### src/rtl/mem_port_arbiter.sv
// -----------------------------------------------------------------------------
// mem_port_arbiter
//
// Shares one single-ported unified instruction/data memory between the fetch
// unit (I) and the load/store unit (D). Each requester has a valid/ready
// request channel and a valid/ready response channel. Only one transaction is
// in flight at a time. When both requesters ask in the same cycle, the one
// that was not granted last wins (round-robin).
//
// Transaction flow: IDLE (accept) -> ACCESS (drive memory, capture read data)
// -> RESP (hold response until consumed) -> IDLE.
//
// Ports
//   clk, reset                     clock, synchronous active-high reset
//   i_req_valid/ready/addr         fetch request channel
//   i_rsp_valid/ready/data/err     fetch response channel
//   d_req_valid/ready/addr/we/wdata  load/store request channel
//   d_rsp_valid/ready/data/err     load/store response channel (data 0 for stores)
//   mem_addr/wr_en/wr_data         memory drive (byte address)
//   mem_rd_data                    memory asynchronous read data
//
// Optional feature macro: MEM_PORT_ARB_ALIGN_CHK_EN
//   When defined, a byte address with addr[1:0] != 0 is rejected like an
//   out-of-range address (no write, data 0, err 1). When undefined, addr[1:0]
//   is ignored and only out-of-range addresses raise err.
// -----------------------------------------------------------------------------
module mem_port_arbiter #(
    parameter int ADDR_W    = 32,
    parameter int DATA_W    = 32,
    parameter int MEM_WORDS = 1024
) (
    input  logic              clk,
    input  logic              reset,
    input  logic              i_req_valid,
    output logic              i_req_ready,
    input  logic [ADDR_W-1:0] i_req_addr,
    output logic              i_rsp_valid,
    input  logic              i_rsp_ready,
    output logic [DATA_W-1:0] i_rsp_data,
    output logic              i_rsp_err,
    input  logic              d_req_valid,
    output logic              d_req_ready,
    input  logic [ADDR_W-1:0] d_req_addr,
    input  logic              d_req_we,
    input  logic [DATA_W-1:0] d_req_wdata,
    output logic              d_rsp_valid,
    input  logic              d_rsp_ready,
    output logic [DATA_W-1:0] d_rsp_data,
    output logic              d_rsp_err,
    output logic [ADDR_W-1:0] mem_addr,
    output logic              mem_wr_en,
    output logic [DATA_W-1:0] mem_wr_data,
    input  logic [DATA_W-1:0] mem_rd_data
);

    typedef enum logic [1:0] {IDLE, ACCESS, RESP} state_t;

    localparam logic OWN_I = 1'b0;
    localparam logic OWN_D = 1'b1;

    // One extra bit so the byte limit never wraps for any ADDR_W.
    localparam logic [ADDR_W:0] ADDR_LIMIT = (ADDR_W + 1)'(MEM_WORDS) << 2;

    state_t              state_q, state_d;
    logic                last_grant_q, last_grant_d;
    logic                owner_q, owner_d;
    logic [ADDR_W-1:0]   addr_q, addr_d;
    logic                we_q, we_d;
    logic [DATA_W-1:0]   wdata_q, wdata_d;
    logic [DATA_W-1:0]   rsp_data_q, rsp_data_d;
    logic                rsp_err_q, rsp_err_d;

    logic                grant_i, grant_d;
    logic                in_range;
    logic                access_err;
    logic                rsp_taken;

    // Arbitration: only in IDLE and never while reset is asserted, so nothing
    // can be accepted in the same cycle the block is being reset.
    always_comb begin
        grant_i = 1'b0;
        grant_d = 1'b0;
        if (state_q == IDLE && !reset) begin
            if (i_req_valid && d_req_valid) begin
                grant_d = (last_grant_q == OWN_I);
                grant_i = !grant_d;
            end else begin
                grant_i = i_req_valid;
                grant_d = d_req_valid;
            end
        end
    end

    assign in_range = ({1'b0, addr_q} < ADDR_LIMIT);

`ifdef MEM_PORT_ARB_ALIGN_CHK_EN
    assign access_err = !in_range || (addr_q[1:0] != 2'b00);
`else
    assign access_err = !in_range;
`endif

    assign rsp_taken = (owner_q == OWN_D) ? d_rsp_ready : i_rsp_ready;

    always_comb begin
        state_d      = state_q;
        last_grant_d = last_grant_q;
        owner_d      = owner_q;
        addr_d       = addr_q;
        we_d         = we_q;
        wdata_d      = wdata_q;
        rsp_data_d   = rsp_data_q;
        rsp_err_d    = rsp_err_q;
        case (state_q)
            IDLE: begin
                if (grant_i || grant_d) begin
                    owner_d      = grant_d ? OWN_D : OWN_I;
                    last_grant_d = grant_d ? OWN_D : OWN_I;
                    addr_d       = grant_d ? d_req_addr : i_req_addr;
                    we_d         = grant_d && d_req_we;
                    wdata_d      = grant_d ? d_req_wdata : '0;
                    state_d      = ACCESS;
                end
            end
            ACCESS: begin
                // Stores and rejected accesses return zero data.
                rsp_err_d  = access_err;
                rsp_data_d = (we_q || access_err) ? '0 : mem_rd_data;
                state_d    = RESP;
            end
            RESP: begin
                if (rsp_taken) begin
                    state_d = IDLE;
                end
            end
            default: state_d = IDLE;
        endcase
    end

    always_ff @(posedge clk) begin
        if (reset) begin
            state_q      <= IDLE;
            last_grant_q <= OWN_I;
            owner_q      <= OWN_I;
            addr_q       <= '0;
            we_q         <= 1'b0;
            wdata_q      <= '0;
            rsp_data_q   <= '0;
            rsp_err_q    <= 1'b0;
        end else begin
            state_q      <= state_d;
            last_grant_q <= last_grant_d;
            owner_q      <= owner_d;
            addr_q       <= addr_d;
            we_q         <= we_d;
            wdata_q      <= wdata_d;
            rsp_data_q   <= rsp_data_d;
            rsp_err_q    <= rsp_err_d;
        end
    end

    assign i_req_ready = grant_i;
    assign d_req_ready = grant_d;

    assign i_rsp_valid = (state_q == RESP) && (owner_q == OWN_I) && !reset;
    assign d_rsp_valid = (state_q == RESP) && (owner_q == OWN_D) && !reset;
    assign i_rsp_data  = rsp_data_q;
    assign d_rsp_data  = rsp_data_q;
    assign i_rsp_err   = rsp_err_q;
    assign d_rsp_err   = rsp_err_q;

    // The memory sees the latched address at all times; the write strobe is
    // confined to ACCESS and dropped immediately if reset arrives mid-store.
    assign mem_addr    = addr_q;
    assign mem_wr_data = wdata_q;
    assign mem_wr_en   = (state_q == ACCESS) && we_q && !access_err && !reset;

endmodule

### config.mk
export PLATFORM = asap7
export DESIGN_NAME = mem_port_arbiter
export DESIGN_NICKNAME = d
export VERILOG_FILES = /design/src/rtl/mem_port_arbiter.sv
export SDC_FILE = /design/constraint.sdc
export NUM_CORES = 1
export LEC_CHECK = 0
export BUFFER_PORTS_ARGS = -buffer_cell BUFx2_ASAP7_75t_R
export CAP_MARGIN = 30
export CORE_ASPECT_RATIO = 1.1
export CORE_MARGIN = 1
export CORE_UTILIZATION = 30
export CORNER = WC
export CTS_BUF_LIST = BUFx4_ASAP7_75t_R
export DETAILED_ROUTE_END_ITERATION = 10
export MAX_ROUTING_LAYER = M5
export PLACE_DENSITY = 0.65
export SYNTH_ARGS = -nofsm -noshare
export SYNTH_HDL_FRONTEND = slang
export SYNTH_SLANG_ARGS = --single-unit
### constraint.sdc
# times in ps, capacitances in fF
create_clock -name clk -period 460 [get_ports clk]
set_input_delay 46 -clock clk [delete_from_list [all_inputs] [get_ports clk]]
set_output_delay 46 -clock clk [all_outputs]
set_load 1 [all_outputs]
==> results_dict.tcl, run 1 <==
set metrics [dict create \
    slew_headroom_pct 49.5 \
    worstHoldPathType "input port to flop" \
    drive_above_1_share_pct 57.5 \
    crit_path_end_kind "primary output" \
    fin_skew_ps 7.93 \
    pre_cts_ws_ps 46.9 \
    synth_cell_types 25 \
    final_util_pct 43.4 \
    via_count 6169 \
    fin_crit_ps 461 \
    wl_m4_um 186 \
    cap_violations 0 \
    status "complete, but fails checks" \
    syn_area_um2 69.9 \
    synth_cells 531 \
    ir_worst_vdd_mv 1.59 \
    setup_viol 1 \
    nets 1034 \
    cts_buffers 9 \
    die_height_um 18.0 \
    finalWorstSetupSlack_ps -1.34 \
    max_freq_mhz 2170 \
    yosysSeqAreaShare_pct 42.1 \
    clockRootBuffer "BUFx4" \
    crit_arrival_ps 415 \
    gr-total-overflow 0 \
    clockBufferDepth 2 \
    syn-num-nets 666 \
    violations "negative setup slack" \
    wl_m2_um 737 \
    drt_iter0_drc 108 \
    worstSkewPairLatency_ps 98 \
    num_rows 59 \
    drtAntennaViolNets 0 \
    path_class "flop to primary output" \
    synthArstFlopShare_pct 0 \
    routed_wl_mm 1.91 \
    synth_top_cell_by_area "DFFHQNx1" \
    synth_area_leaders "DFFHQNx1, OA221x2, NOR2x1" \
    worst_pin_slew_ps 162 \
    yosysWarnings 1 \
    coreArea_um2 231 \
    slew_violations 0 \
    grt_pass1_vias 6204 \
    synth_top_area_share_pct 42.1 \
    area_growth_pct 43.8 \
    grt_max_degree 54 \
    m3_length_um 856 \
    rsz0062_at_grt "true" \
    ios 270 \
    ys.flop_type "DFFHQNx1" \
    top_layer_used "M5" \
    cts_num_sinks 101 \
    timing.final.crit_share_pct 100 \
    hold_viol 0 \
    vias_per_cell 6.04 \
    firstDrtPassIters 4 \
    r2r_slack_ps 29 \
    grt_pass1_wl_mm 2.97 \
    die_w_um 16.6 \
    synth.most_common_cell "INVx1" \
    design.die.area_um2 298 \
    p_per_area_mw_per_mm2 4830 \
    clkTransAtPathRegs_ps 47 \
    drc_errors 0 \
    io_buffers 269 \
    avgSynthCellArea_um2 0.132 \
    required_ps 414 \
    power_leakage_nw 1300 \
    initial_core_util_pct 30.2 \
    place_congestion 0.582 \
    fillers 1116 \
    hpwl_mm 1.34 \
    grt.total_usage_pct 9.96 \
    cts_tree "built" \
    ys_seq_elements 101 \
    diodes 0 \
    start_kind "flop" \
    netlist_top_cells_count "INVx1, DFFHQNx1, BUFx2, NOR2x1, AO21x1" \
    path_max_fanout 2 \
    hold_slack_ps 8.39 \
    wire_per_inst_um 1.87 \
    h-tree-depth 3 \
]
[cell families (layout without fill, tap and decap cells)]
| family | Yosys count | count (layout) | synth area share, % |
|---|---|---|---|
| AO/OA/AOI/OAI | 136 | 136 | 27.4 |
| buffers and inverters | 210 | 583 | 19.0 |
| flip-flops | 101 | 101 | 42.1 |
| AND/OR/NAND/NOR | 84 | 84 | 11.5 |
[metal layers]
| metal | GRT usage, % | vias up |
|---|---|---|
| M7 | - | - |
| M6 | - | 0 |
| M5 | 3.41 | 0 |
| M4 | 3.01 | 148 |
| M3 | 14.9 | 424 |
| M2 | 16.3 | 3146 |
| M1 | - | 2451 |
[path summary, 6_finish.rpt]
check	startpoint	to	depth (start not counted)
setup / recovery	mem_addr[25]	mem_wr_en	5
hold / removal	d_req_we	we_q	3
hold reg to reg	mem_wr_data[13]	mem_wr_data[13]	2
setup reg to reg	mem_addr[25]	d_rsp_data[20]	6
[worst max-delay path, stage by stage (launching register included)]
cell and delay, ps:
DFFHQNx1 87, AND4x1 51, AND5x1 66, AND2x2 36, AND4x1 44, BUFx3 32
[report_power, final]
group	internal, mW	total [mW]	switching, mW
registers	0.230	0.240	0.00985
clock network	0.0355	0.106	0.0702
logic	0.0760	0.140	0.0627
total	0.342	0.486	0.143
[final cells by class]
class,instances,area (um2),area share [%]
clock buffer,10,1.02,1.02
clock inverter,6,0.481,0.479
inverter,105,4.67,4.64
multi-input combinational,220,27.3,27.1
sequential,101,29.5,29.3
tap,118,3.44,3.42
timing repair buffer,462,34.2,34.0
[metrics by stage]
| stage | TNS [ps] | cells | power (mW) | area, um2 |
|---|---|---|---|---|
| floorplan | 0 | 531 | 0.334 | 69.9 |
| global placement | 0 | 828 | 0.365 | 85.8 |
| detailed placement | 0 | 828 | 0.366 | 85.8 |
| CTS | -5.48 | 1011 | 0.487 | 99.6 |
| global route | -18.0 | 1022 | 0.504 | 101 |
| finish | -1.34 | 1022 | 0.486 | 101 |
[what timing repair did]
item / in CTS / in global routing
hold buffers: 155 / 9
setup buffers: 12 / 2
setup endpoints to repair: 2 / 3
pin swaps: 3 / 3
endpoints found under the hold margin: 99 / 9
resized for setup: 2 / 4
[sequential cells by signal, summed over array words and instances, names as in the netlist]
name / cells
mem_wr_data: 32
owner_q: 1
we_q: 1
state_q: 2
mem_addr: 32
d_rsp_data: 32
d_rsp_err: 1
[cells in the final DEF, fill, tap and decap left out]
cell type  Yosys  layout
AND3x1         1       1
AO21x1        35      34
NAND2x1        4       3
AND3x4         1       1
BUFx6f         5       3
INVx3          0       1
AOI211x1       1       1
NAND2x2        0       1
BUFx4          0      10
DFFHQNx1     101     100
AO21x2         0       1
AND2x2         2       2
AOI21x1        1       1
OA21x2         1       1
BUFx2         64     453
AOI221x1       1       1
DFFHQNx2       0       1
AND5x2         2       2
AND5x1         2       2
BUFx5          0       1
INVx2          0       2
BUFx3         34       4
NOR2x1        64      64
OR4x1          1       1
AND4x1         5       5
INVx4          0       2
AO22x1        32      32
BUFx12f        0       1
INVx1        104     104
INVx6          1       2
OA221x2       32      32
AO32x1        33      33
OR3x1          2       2
(Power assumes the default switching activity.)
==> run 2, diff against run 1 <==
Settings changed: CORE_ASPECT_RATIO 1.1 to not set, PLACE_DENSITY 0.65 to not set, PLACE_DENSITY_LB_ADDON set to 0.05, RECOVER_POWER set to 100.
==> run 2 against run 1 <==
- the run now ends clean
- highest routed layer unchanged
- largest cell class unchanged
- die area about the same
- non-clock buffer count up 3
- utilization increased by 0.50 points
- total power increased by 0.43%
- largest power group unchanged
- global-route usage is essentially flat
==> results_dict.tcl, run 2 (synthesis gave the netlist of run 1 again) <==
set metrics [dict create \
    status "completed" \
    h-tree-depth 3 \
    fin_crit_ps 450 \
    crit_path_end_kind "primary output" \
    wl_m2_um 765 \
    grt_pass1_vias 6101 \
    diodes 0 \
    initial_core_util_pct 30.4 \
    crit_arrival_ps 404 \
    via_count 6081 \
    vias_per_cell 5.97 \
    multi_input_area_um2 27.7 \
    required_ps 414 \
    cts_num_sinks 101 \
    area_growth_pct 44.7 \
    clkTransAtPathRegs_ps 45 \
    clockRootBuffer "BUFx4" \
    nets 1037 \
    layout_commonest_cell "BUFx2" \
    max_freq_mhz 2220 \
    worstHoldPathType "input port to flop" \
    routed_wl_mm 1.96 \
    finalWorstSetupSlack_ps 10.0 \
    timing.final.crit_share_pct 97.8 \
    ios 270 \
    wl_m4_um 193 \
    clockBufferDepth 2 \
    wire_per_inst_um 1.92 \
    firstDrtPassIters 4 \
    die_w_um 17.3 \
    start_kind "flop" \
    fillers 1210 \
    fin_skew_ps 7.21 \
    ir_worst_vdd_mv 1.49 \
    slew_violations 0 \
    setup_viol 0 \
    p_total_mw 0.488 \
    num_rows 56 \
    swShare_pct 29.3 \
    design.die.area_um2 298 \
    power_leakage_nw 1320 \
    hold_slack_ps 6.85 \
    io_buffers 269 \
    hold_viol 0 \
    path_max_fanout 2 \
    pre_cts_ws_ps 41.0 \
    p_clk_share_pct 21.5 \
    pwr-share-comb_pct 29.4 \
    slew_headroom_pct 37.6 \
    p_int_mw 0.343 \
    final-seq-area_um2 29.5 \
    grt.total_usage_pct 10.0 \
    drtAntennaViolNets 0 \
    m3_length_um 878 \
    p_per_area_mw_per_mm2 4820 \
    path_class "flop to primary output" \
    place_congestion 0.582 \
    final_cell_mix "BUFx2, INVx1, DFFHQNx1, NOR2x1, AO21x1" \
    grt_pass1_wl_mm 2.95 \
    cts_tree "built" \
    cap_violations 0 \
    worstSkewPairLatency_ps 97 \
    hpwl_mm 1.40 \
    gr-total-overflow 0 \
    die_height_um 17.3 \
    worst_pin_slew_ps 200 \
    p_sw_mw 0.143 \
    drt_iter0_drc 64 \
    drive_above_1_share_pct 57.9 \
    seqPwrFrac_pct 49.1 \
    coreArea_um2 230 \
    rsz0062_at_grt "true" \
    drc_errors 0 \
    grt_max_degree 54 \
    cts_buffers 9 \
]
## run 2: cell types whose count changed in the layout (fill, tap and decap cells not counted), sizes merged
cell / delta
BUF: +3
## run 2: cell type report
class / count / share of cell area (%)
Timing Repair Buffer: 465 / 34.2
Sequential cell: 101 / 29.1
Multi-Input combinational cell: 220 / 27.3
Inverter: 105 / 4.61
Tap cell: 112 / 3.23
Clock buffer: 10 / 1.01
Clock inverter: 6 / 0.461
## run 2: critical path, stage by stage (launching register included)
cell and delay [ps]:
DFFHQNx1 91, AND4x1 53, AND5x2 54, AND2x4 31, AND4x1 46, BUFx3 31
## run 2: final timing paths
| check | from | cells after the start | slack (ps) | endpoint |
|---|---|---|---|---|
| min reg2reg | d_rsp_err | 1 | 91 | d_rsp_err |
| max | mem_addr[20] | 5 | 10 | mem_wr_en |
| max reg2reg | mem_addr[20] | 6 | 39 | d_rsp_data[22] |
| min | d_req_wdata[4] | 3 | 7 | mem_wr_data[4] |
## run 2: power by group through the flow
| stage | sequential [mW] | combinational, mW | clock [mW] |
|---|---|---|---|
| finish | 0.240 | 0.143 | 0.105 |
| global route | 0.241 | 0.151 | 0.115 |
| CTS | 0.240 | 0.139 | 0.108 |
| floorplan | 0.248 | 0.0861 | 0 |
| global placement | 0.250 | 0.116 | 0 |
| detailed placement | 0.250 | 0.116 | 0 |
## run 2: repair_timing
| action | 4_1_cts | 5_1_grt |
|---|---|---|
| gates cloned | 0 | 1 |
| endpoints found under the hold margin | 99 | 32 |
| setup buffers | 13 | 3 |
| endpoints found under the setup margin | 3 | 3 |
| pin swaps | 5 | 2 |
| hold buffers | 132 | 32 |
| gates resized for setup | 11 | 2 |
## run 2: through the flow
stage / setup TNS (ps) / area, um2 / utilization, % / cells
after global placement: 0 / 85.7 / 37.2 / 822
after global routing: -10.5 / 101 / 43.9 / 1019
after floorplan: 0 / 69.9 / - / 531
final: 0 / 101 / 43.9 / 1019
after detailed placement: 0 / 85.7 / 37.2 / 822
after CTS: 0 / 98.3 / 42.7 / 983
## run 2: routing by layer
metal,vias to the layer above,part of all wire [%],GRT usage [%]
M6,0,0,-
M3,397,45,14.7
M4,136,9.9,3.56
M2,3091,39,16.3
M5,0,6.1,3.25
M7,-,0,-
M1,2457,-,-
==> run 3, diff against run 2 <==
Settings changed: CORE_ASPECT_RATIO set to 0.8, CORE_UTILIZATION 30 to 35.
==> run 3 against run 2 <==
- first-iteration DRC count is 23% higher
- sequential share of layout area decreased by 0.19 points
- clock power increased by 7%
- design area grew 0.59%
- maximum frequency is 0.41% higher
- clock skew rose by 1.5 ps
- final cell count down 1.4%
- routed wire length fell by 1.0%
- utilization rose by 8.0 points
- critical path depth stayed put
- die area shrank 13%
- critical path type unchanged
==> results_dict.tcl, run 3 (synthesis gave the netlist of run 1 again) <==
set metrics [dict create \
    die_height_um 14.6 \
    h-tree-depth 3 \
    wl_m2_um 777 \
    slew_headroom_pct 41.2 \
    wire_per_inst_um 1.93 \
    drive_above_1_share_pct 58.2 \
    worstHoldPathType "input port to flop" \
    area_growth_pct 45.6 \
    hold_viol 0 \
    cap_violations 0 \
    vias_per_cell 6.17 \
    start_kind "flop" \
    grt.total_usage_pct 11.4 \
    io_buffers 269 \
    place_congestion 0.588 \
    die_w_um 17.8 \
    nets 1043 \
    pre_cts_ws_ps 49.2 \
    m3_length_um 834 \
    routed_wl_mm 1.94 \
    drtAntennaViolNets 0 \
    drt_iter0_drc 79 \
    clockBufferDepth 2 \
    crit_family "simple AND/OR/NAND/NOR gates" \
    grt_pass1_vias 6206 \
    top_layer_used "M5" \
    setup_viol 0 \
    slowest_stage "DFFHQNx1" \
    ir_worst_vdd_mv 2.11 \
    grt_max_degree 47 \
    crit_chain "AND4x1, AND5x2, AND2x4, AND4x1, BUFx3" \
    critPathMostFrequentCell "AND4x1" \
    timing.final.crit_share_pct 97.4 \
    cts_num_sinks 101 \
    grt_pass1_wl_mm 2.97 \
    dp.cells 799 \
    cpPeakStageDelay_ps 90 \
    max_freq_mhz 2230 \
    crit_buf_inv 1 \
    initial_core_util_pct 35.7 \
    gr-total-overflow 0 \
    coreArea_um2 196 \
    power_leakage_nw 1320 \
    final_cell_mix "BUFx2, INVx1, DFFHQNx1, NOR2x1, AO21x1" \
    worstSkewPairLatency_ps 99 \
    rsz0062_at_grt "true" \
    hold_slack_ps 7.87 \
    cts_buffers 9 \
    tns_ps 0 \
    cts_tree "built" \
    num_rows 46 \
    final_cell_count_no_fill 1005 \
    fin_skew_ps 8.71 \
    clockRootBuffer "BUFx4" \
    fin_crit_ps 448 \
    hpwl_mm 1.35 \
    drc_errors 0 \
    finalWorstSetupSlack_ps 11.9 \
    ios 270 \
    wl_m4_um 197 \
    firstDrtPassIters 4 \
    required_ps 414 \
    status "completed" \
    r2r_slack_ps 37 \
    clkTransAtPathRegs_ps 49 \
    layout_commonest_cell "BUFx2" \
    crit_arrival_ps 402 \
    via_count 6199 \
    diodes 0 \
    path_max_fanout 2 \
    slew_violations 0 \
    path_class "flop to primary output" \
    crit_path_end_kind "primary output" \
    worst_pin_slew_ps 188 \
    design.die.area_um2 261 \
    p_per_area_mw_per_mm2 4890 \
]
-- run 3: tightest hold or removal path, stage by stage --
cell and delay [ps]:
BUFx2 20, BUFx2 41, AOI221x1 25
-- run 3: repair_timing --
| item | 4_1_cts | 5_1_grt |
|---|---|---|
| pin swaps | 7 | 5 |
| endpoints found under the setup margin | 3 | 3 |
| setup buffers | 14 | 9 |
| hold buffers | 153 | 12 |
| endpoints found under the hold margin | 100 | 12 |
| gates cloned | 1 | 1 |
| gates resized for setup | 8 | 7 |
-- run 3: final timing paths --
| check | endpoint | from | cells after the start |
|---|---|---|---|
| setup / recovery | mem_wr_en | mem_addr[20] | 5 |
| hold / removal | d_rsp_err | reset | 3 |
| setup reg to reg | d_rsp_data[2] | mem_addr[20] | 6 |
| hold reg to reg | d_rsp_err | d_rsp_err | 1 |
-- run 3: final cells by class --
cell class,count,area [um2]
clock buffer,9,0.919
timing repair buffer,470,35.0
clock inverter,7,1.31
sequential,101,29.5
tap,92,2.68
inverter,105,4.68
fill,1028,94.1
multi-input combinational,221,27.8
-- run 3: layer usage --
layer | up-vias | GRT usage (%)
M5 | 0 | 3.46
M2 | 3168 | 19.5
M7 | - | -
M6 | 0 | -
M1 | 2471 | -
M3 | 411 | 16.2
M4 | 149 | 3.87
-- run 3: power breakdown --
group          switching, mW  internal, mW
combinational         0.0646        0.0801
clock                 0.0766        0.0356
sequential            0.0100         0.230
total                  0.151         0.346
-- run 3: metrics by stage --
stage	instance area (um2)	util [%]	power, mW
floorplan	69.9	-	0.334
global placement	84.8	43.3	0.364
detailed placement	84.8	43.3	0.365
CTS	99.9	51.0	0.497
global route	102	52.0	0.516
finish	102	52.0	0.498
